## src/rtl/cu_fetch_seq.sv

```systemverilog
// Instruction-fetch sequencer: holds the PC, issues one word read per
// instruction, captures the returned word and hands it to decode.
// Redirects that arrive while a read is in flight are parked until the read returns.
module cu_fetch_seq #(
  parameter logic [31:0] RESET_PC      = 32'h0000_0000,
  parameter int          FETCH_TIMEOUT = 16
) (
  input  logic        soc_clk,
  input  logic        IF_reset,
  input  logic        IF_stall,
  input  logic        redirect_valid,
  input  logic [31:0] redirect_target,
  input  logic        mem_done,
  input  logic [31:0] mem_rdata,
  input  logic        decode_ready,
  output logic        memfetch_start,
  output logic [31:0] addr,
  output logic [3:0]  bits_to_access,
  output logic        read_or_write,
  output logic        instr_valid,
  output logic [31:0] instr_data,
  output logic [31:0] instr_pc,
  output logic        misaligned_fault,
  output logic        timeout_fault
);

  typedef enum logic [2:0] {
    S_IDLE,
    S_REQ,
    S_WAIT,
    S_HOLD,
    S_FAULT
  } state_t;

  // Last WAIT count value tolerated before the fetch is declared lost.
  localparam logic [7:0] TIMEOUT_LAST = 8'(FETCH_TIMEOUT - 1);

  state_t      state, state_n;
  logic [31:0] pc, pc_n;
  logic        pend, pend_n;
  logic [31:0] pend_tgt, pend_tgt_n;
  logic [7:0]  wait_cnt, wait_cnt_n;
  logic [31:0] data_n, ipc_n;
  logic        valid_n, mis_n, to_n;
  logic        redirect_bad;

  assign redirect_bad = redirect_valid && (redirect_target[1:0] != 2'b00);

  // Bus-side outputs are decoded straight from the state; pc is frozen while a read is in flight.
  assign memfetch_start = (state == S_REQ);
  assign bits_to_access = ((state == S_REQ) || (state == S_WAIT)) ? 4'b1111 : 4'b0000;
  assign addr           = ((state == S_REQ) || (state == S_WAIT)) ? pc : 32'h0000_0000;
  assign read_or_write  = 1'b0;

  // State register and all sequencer state, cleared asynchronously by IF_reset.
  always_ff @(posedge soc_clk or posedge IF_reset) begin
    if (IF_reset) begin
      state            <= S_IDLE;
      pc               <= RESET_PC;
      pend             <= 1'b0;
      pend_tgt         <= 32'h0000_0000;
      wait_cnt         <= 8'd0;
      instr_data       <= 32'h0000_0000;
      instr_pc         <= 32'h0000_0000;
      instr_valid      <= 1'b0;
      misaligned_fault <= 1'b0;
      timeout_fault    <= 1'b0;
    end else begin
      state            <= state_n;
      pc               <= pc_n;
      pend             <= pend_n;
      pend_tgt         <= pend_tgt_n;
      wait_cnt         <= wait_cnt_n;
      instr_data       <= data_n;
      instr_pc         <= ipc_n;
      instr_valid      <= valid_n;
      misaligned_fault <= mis_n;
      timeout_fault    <= to_n;
    end
  end

  // Next-state logic; a misaligned redirect overrides everything and parks the sequencer in FAULT.
  always_comb begin
    state_n    = state;
    pc_n       = pc;
    pend_n     = pend;
    pend_tgt_n = pend_tgt;
    wait_cnt_n = wait_cnt;
    data_n     = instr_data;
    ipc_n      = instr_pc;
    valid_n    = instr_valid;
    mis_n      = misaligned_fault;
    to_n       = timeout_fault;

    case (state)
      S_IDLE: begin
        if (redirect_valid) begin
          pc_n    = redirect_target;
          valid_n = 1'b0;
        end else if (!IF_stall) begin
          state_n = S_REQ;
        end
      end

      S_REQ: begin
        wait_cnt_n = 8'd0;
        if (redirect_valid) begin
          pend_n     = 1'b1;
          pend_tgt_n = redirect_target;
        end
        state_n = S_WAIT;
      end

      S_WAIT: begin
        if (wait_cnt != 8'hFF) begin
          wait_cnt_n = wait_cnt + 8'd1;
        end
        if (mem_done) begin
          if (pend || redirect_valid) begin
            pc_n    = redirect_valid ? redirect_target : pend_tgt;
            pend_n  = 1'b0;
            state_n = S_IDLE;
          end else begin
            data_n  = mem_rdata;
            ipc_n   = pc;
            valid_n = 1'b1;
            state_n = S_HOLD;
          end
        end else if (wait_cnt == TIMEOUT_LAST) begin
          to_n    = 1'b1;
          state_n = S_FAULT;
        end else if (redirect_valid) begin
          pend_n     = 1'b1;
          pend_tgt_n = redirect_target;
        end
      end

      S_HOLD: begin
        if (redirect_valid) begin
          pc_n    = redirect_target;
          valid_n = 1'b0;
          state_n = S_IDLE;
        end else if (decode_ready && !IF_stall) begin
          pc_n    = pc + 32'd4;
          valid_n = 1'b0;
          state_n = S_REQ;
        end
      end

      S_FAULT: begin
        valid_n = 1'b0;
      end

      default: begin
        state_n = S_FAULT;
        valid_n = 1'b0;
      end
    endcase

    if (redirect_bad) begin
      mis_n   = 1'b1;
      pc_n    = pc;
      pend_n  = 1'b0;
      valid_n = 1'b0;
      state_n = S_FAULT;
    end
  end

endmodule
```

## config.mk

```make
export PLATFORM = asap7
export DESIGN_NAME = cu_fetch_seq
export DESIGN_NICKNAME = d
export VERILOG_FILES = /design/src/rtl/cu_fetch_seq.sv
export SDC_FILE = /design/constraint.sdc
export NUM_CORES = 1
export LEC_CHECK = 0
export BUFFER_PORTS_ARGS = -buffer_cell BUFx2_ASAP7_75t_R
export CORE_MARGIN = 1.2
export CORE_UTILIZATION = 25
export CORNER = TC
export DETAILED_ROUTE_END_ITERATION = 8
export PLACE_DENSITY = 0.55
export RECOVER_POWER = 100
export SYNTH_ARGS = -nofsm -noshare
export SYNTH_HDL_FRONTEND = slang
export SYNTH_SLANG_ARGS = --single-unit
```

## constraint.sdc

```tcl
# times in ps, capacitances in fF
create_clock -name soc_clk -period 710 [get_ports soc_clk]
set_input_delay 35.5 -clock soc_clk [delete_from_list [all_inputs] [get_ports soc_clk]]
set_output_delay 35.5 -clock soc_clk [all_outputs]
set_load 10 [all_outputs]
```

* Yosys cells after proc, flatten, opt, wreduce, memory -nomap -nowiden
Index checks and enable logic that the tools add are counted.
** Storage, ports and cells
- Logic and storage cells :: 93
- Output and inout bits :: 105
- Register bits :: 143
- Bits of input ports :: 70
** Operators by class
- Bitwise logic cells :: 3
- Multiplexer cells :: 36
- Reductions and logical operators :: 18
- $add $sub $neg :: 2
- Equal/unequal tests :: 24
** Operator list (count)
- $mux W32 :: 9
- $pmux W32 S3 :: 1
- $pmux W32 S2 :: 1
- $add A32 B3 Y32 const B :: 1
- $mux W3 :: 7
- $ne A3 B3 Y1 const B :: 6
- $pmux W8 S2 :: 1
- $pmux W3 S5 :: 1
- $reduce_and A3 Y1 :: 4
- $mux W1 :: 11
- $ne A2 B2 Y1 const B :: 5
- $reduce_and A5 Y1 :: 2
- $add A8 B1 Y8 const B :: 1
- $eq A8 B4 Y1 const B :: 1
- $mux W8 :: 1
- $ne A4 B3 Y1 const B :: 2
- $ne A4 B4 Y1 const B :: 2
- $ne A8 B8 Y1 const B :: 1
- $eq A3 B2 Y1 const B :: 2
- $ne A2 B1 Y1 const B :: 3
- $reduce_and A6 Y1 :: 1
- $reduce_bool A3 Y1 :: 2
- $mux W4 :: 1
- $pmux W1 S4 :: 1
- 11 further kinds :: 16

* Longest topological paths before layout
- Word-level depth :: 6
- Depth in mapped cells :: 9

* Worst setup path after synthesis
No wires, ideal clock.
- Kind :: register -> register
- Start point :: register pc[4]
- End point :: register pc[30]
- Buffers on the path :: 3
- Stages on the path, launching flop included :: 10
- Setup time :: 28.5 ps
- Setup slack :: 329.7 ps
- Data required time :: 681.5 ps
- Arrival time :: 351.7 ps
- Path through :: DFFASRHQNx1 BUFx4f OR4x1 BUFx3 OR4x1 BUFx6f OR4x1 OR4x1 OA211x2 OAI21x1
** Between the ends
- Cells in the longest elaborated chain, start to end :: 4
** Ends and longest elaborated chain
- start, declared :: line 39 : logic [31:0] pc, pc_n;
- start signal, assigned :: line 70 : pc <= pc_n;
- $add A32 B3 Y32 :: line 144 : pc_n = pc + 32'd4;
- $mux W32 :: line 143 : end else if (decode_ready && !IF_stall) begin
- $mux W32 :: line 139 : if (redirect_valid) begin
- $pmux W32 S3 :: line 95 : case (state)
Every way passes these cells. The select of a mux whose other input is x is not followed.
A chain may end at the register's enable or synchronous reset.

* Worst setup path after layout
- Start point :: register state[0]
- End point :: output port bits_to_access[3]
** Between the ends
- Cells in the longest elaborated chain, start to end :: 3
- Elaborated cells between the ends (all ways) :: 4
- Classes of those cells :: eq/ne (2); mux (1); reduce/logical (1)
** Ends and longest elaborated chain
- start, declared :: line 38 : state_t state, state_n;
- start signal, assigned :: line 69 : state <= state_n;
- $eq A3 B1 Y1 or $eq A3 B2 Y1 (tied branches) :: line 51 : assign bits_to_access = ((state == S_REQ) || (state == S_WAIT)) ? 4'b1111 : 4'b0000;
- $logic_or A1 B1 Y1 * :: line 51
- $mux W4 * :: line 51
- end, declared :: line 18 : output logic [3:0] bits_to_access,
Every way passes the cells marked *; elsewhere a longest branch is shown, timed or not.

==> results_dict.tcl <==
set metrics [dict create \
    status "finished, violations left" \
    violations "max-slew violations" \
    worstMarginPinSlew_ps 448 \
    io_pins 175 \
    startpoint_type "flip-flop" \
    final_cell_mix "283 x BUFx2, 143 x DFFASRHQNx1, 143 x TIEHIx1" \
    finalHoldViolCount 0 \
    die_x_microns 24.1 \
    crit_path_end_kind "primary output" \
    ys_top_cells_by_area "DFFASRHQNx1 46%, OA21x2 8.2%, NOR2x1 5.5%" \
    critPathTopFamily "buffers and inverters" \
    finalSetupViolations 0 \
    cp_slowest_stage_delay_ps 75 \
    path_cells "BUFx2 > INVx1 > BUFx2 > AND3x1 > NOR2x1 > BUFx2 > INVx1 > BUFx2" \
    timing.fmax_mhz 1750 \
    dp_hpwl_mm 2.20 \
    grt_use_m3_pct 11.6 \
    drt_wl_total_mm 3.04 \
    drc 0 \
    wl_m4_microns 244 \
    initial_core_util_pct 25.5 \
    crit_fanout 33 \
    cp_data_required_time_ps 675 \
    clkTransAtPathRegs_ps 13 \
    power.density_mw_per_mm2 3320 \
    grt_pass1_vias 8166 \
    seq_area_frac_synth_pct 46.1 \
    nNetsFinal 1301 \
    cts_setup_buffers 0 \
    worstHoldPathCells 4 \
    hp-class "input port to flip-flop" \
    hold_end "pc[5]$_DFFE_PP0P_" \
    syn_to_final_growth_pct 28.0 \
    grt_pass1_wl_mm 4.64 \
    crit_buf_inv 6 \
    viasPerCell 6.47 \
    leakagePower_nw 133 \
    dieArea_sq_um 581 \
    synth_area_leader_cell "DFFASRHQNx1" \
    dp.cells 1272 \
    busiest_layer "M2" \
    critPathSlowestCell "BUFx2" \
    synth.avg_cell_area_sq_um 0.137 \
    grt_max_degree 98 \
    rsz0062_at_grt "false" \
    io_buffers 173 \
    syn_area_sq_um 118 \
    placementRows 79 \
    ant_nets 0 \
    num_antenna_cells 0 \
    drive_gt1_share_pct 39.5 \
    layout_commonest_cell "BUFx2" \
    layoutNonFillerInstCount 1402 \
    r2r_end "pend_tgt[24]$_DFFE_PP0P_" \
    cts_buffers 17 \
    critPathKind "flip-flop to primary output" \
    cp_common_cell "BUFx2" \
    cts_sinks 143 \
    worst_r2r_startpoint "state[0]$_DFFE_PP0P_" \
    nFillCells 2215 \
    power_uw 501 \
    grt.m2_usage_pct 15.5 \
    ys_warn_count 1 \
    cts.path.max_buffers 2 \
    ir_worst_vdd_uv 1670 \
    cap_violations 0 \
    netlist_instances 861 \
    rrSetupSlack_ps 190 \
    gr-usage-m4_pct 1.89 \
    critPathArrivalTime_ps 536 \
    cts_max_level 4 \
    synth_cell_types 33 \
    root_buffer "BUFx8" \
    path_depth 8 \
    overflow 0 \
    grt_use_total_pct 6.31 \
    period_needed_ps 571 \
    drt_iter0_markers 202 \
    drt-m2-wl_mm 1.28 \
    wire_per_inst_microns 2.17 \
    fp.dieH_microns 24.1 \
    maxSlewHeadroom_pct -40.0 \
    setup_total_negative_slack_ps 0 \
    slew_viol_final 150 \
    period_share_pct 80.5 \
    ys_seq_elements 143 \
    core_area_sq_um 461 \
    cts_tree "built" \
    clk_latency_ps 80 \
    dr.pass1.iters 4 \
    gp_congestion 0.535 \
    route.m3.wl_mm 1.38 \
    hp-start "redirect_target[5]" \
    reg2reg_depth 9 \
    synth_top_area_share_pct 46.1 \
    skew_ps 7.24 \
    via_count 9071 \
]
==> registers in the layout, summed over array words and instances (netlist names) <==
register          cells
wait_cnt              8
misaligned_fault      1
instr_pc             32
timeout_fault         1
pend                  1
pend_tgt             32
instr_data           32
instr_valid           1
state                 3
pc                   32
==> cells by family (layout without fill, tap and decap cells) <==
kind of cell / count (synthesis) / in the layout / synth area share (%)
buffers and inverters: 186 / 427 / 8.86
flip-flops: 143 / 143 / 46.1
other: 2 / 144 / 0.0743
XOR/XNOR: 7 / 7 / 0.954
AND/OR/NAND/NOR: 283 / 283 / 21.8
AO/OA/AOI/OAI: 240 / 240 / 22.3
==> power breakdown <==
group	total, mW	switching, mW	internal (mW)	leakage [nW]
clock network	0.302	0.109	0.193	10.6
logic	0.0372	0.0212	0.0159	98.0
registers	0.161	0	0.161	24.1
total	0.501	0.131	0.370	133
==> synth_stat cells (all sizes together) <==
cell	n
AND2	7
AND3	18
AND4	8
AO21	60
AO22	3
AO221	5
AO31	2
AO32	2
AOI21	14
AOI211	4
AOI22	8
BUF	72
DFFASRHQN	143
INV	114
NAND2	72
NOR2	74
NOR3	4
OA21	95
OA211	22
OA31	3
OAI21	16
OAI22	6
OR2	43
OR3	32
OR4	20
OR5	5
TIEHI	1
TIELO	1
XNOR2	4
XOR2	3
==> how the worst max path moves through the flow <==
stage                                endpoint                 start
detailed placement         pc[17]$_DFFE_PP0P_        redirect_valid
finish                      bits_to_access[3]  state[0]$_DFFE_PP0P_
floorplan           instr_data[0]$_DFFE_PP0P_              IF_reset
CTS                         bits_to_access[3]  state[0]$_DFFE_PP0P_
global route                bits_to_access[3]  state[0]$_DFFE_PP0P_
global placement           pc[17]$_DFFE_PP0P_        redirect_valid
==> worst register-to-register path: cells and delay by family, from the launching register on <==
kind | cells | stage delay, ps
flip-flops | 1 | 54
AO/OA/AOI/OAI | 2 | 57
buffers and inverters | 4 | 234
AND/OR/NAND/NOR | 3 | 166
==> cell type report <==
class                           count  area, sq um  area share [%]
Sequential cell                   143         54.2            36.0
Multi-Input combinational cell    530         53.0            35.2
Timing Repair Buffer              281         20.5            13.6
Clock buffer                       25         6.46            4.29
Tie cell                          144         6.30            4.18
Inverter                          114         4.99            3.31
Tap cell                          158         4.61            3.06
Clock inverter                      7        0.598           0.397
==> routing by layer <==
metal,vias up,share of wire [%]
M1,3429,-
M2,5016,42
M3,494,45
M4,132,8.0
M5,0,4.7
M6,0,0
M7,-,0
==> per-stage QoR <==
step / setup WS, ps / instance area, sq um / utilization (%) / hold WS (ps)
4_1_cts: 186 / 151 / 32.8 / 5.83
6_report: 139 / 151 / 32.7 / 8.01
3_3_place_gp: 255 / 137 / 29.7 / 58.9
3_5_place_dp: 250 / 137 / 29.7 / 58.7
2_1_floorplan: 288 / 124 / - / 43.4
5_1_grt: 107 / 151 / 32.7 / 5.42
==> repair_timing <==
action,in CTS,in global routing
resized for setup,0,0
endpoints found under the hold margin,117,0
hold buffers,98,0
No activity file was read; power rests on OpenSTA's default activity.
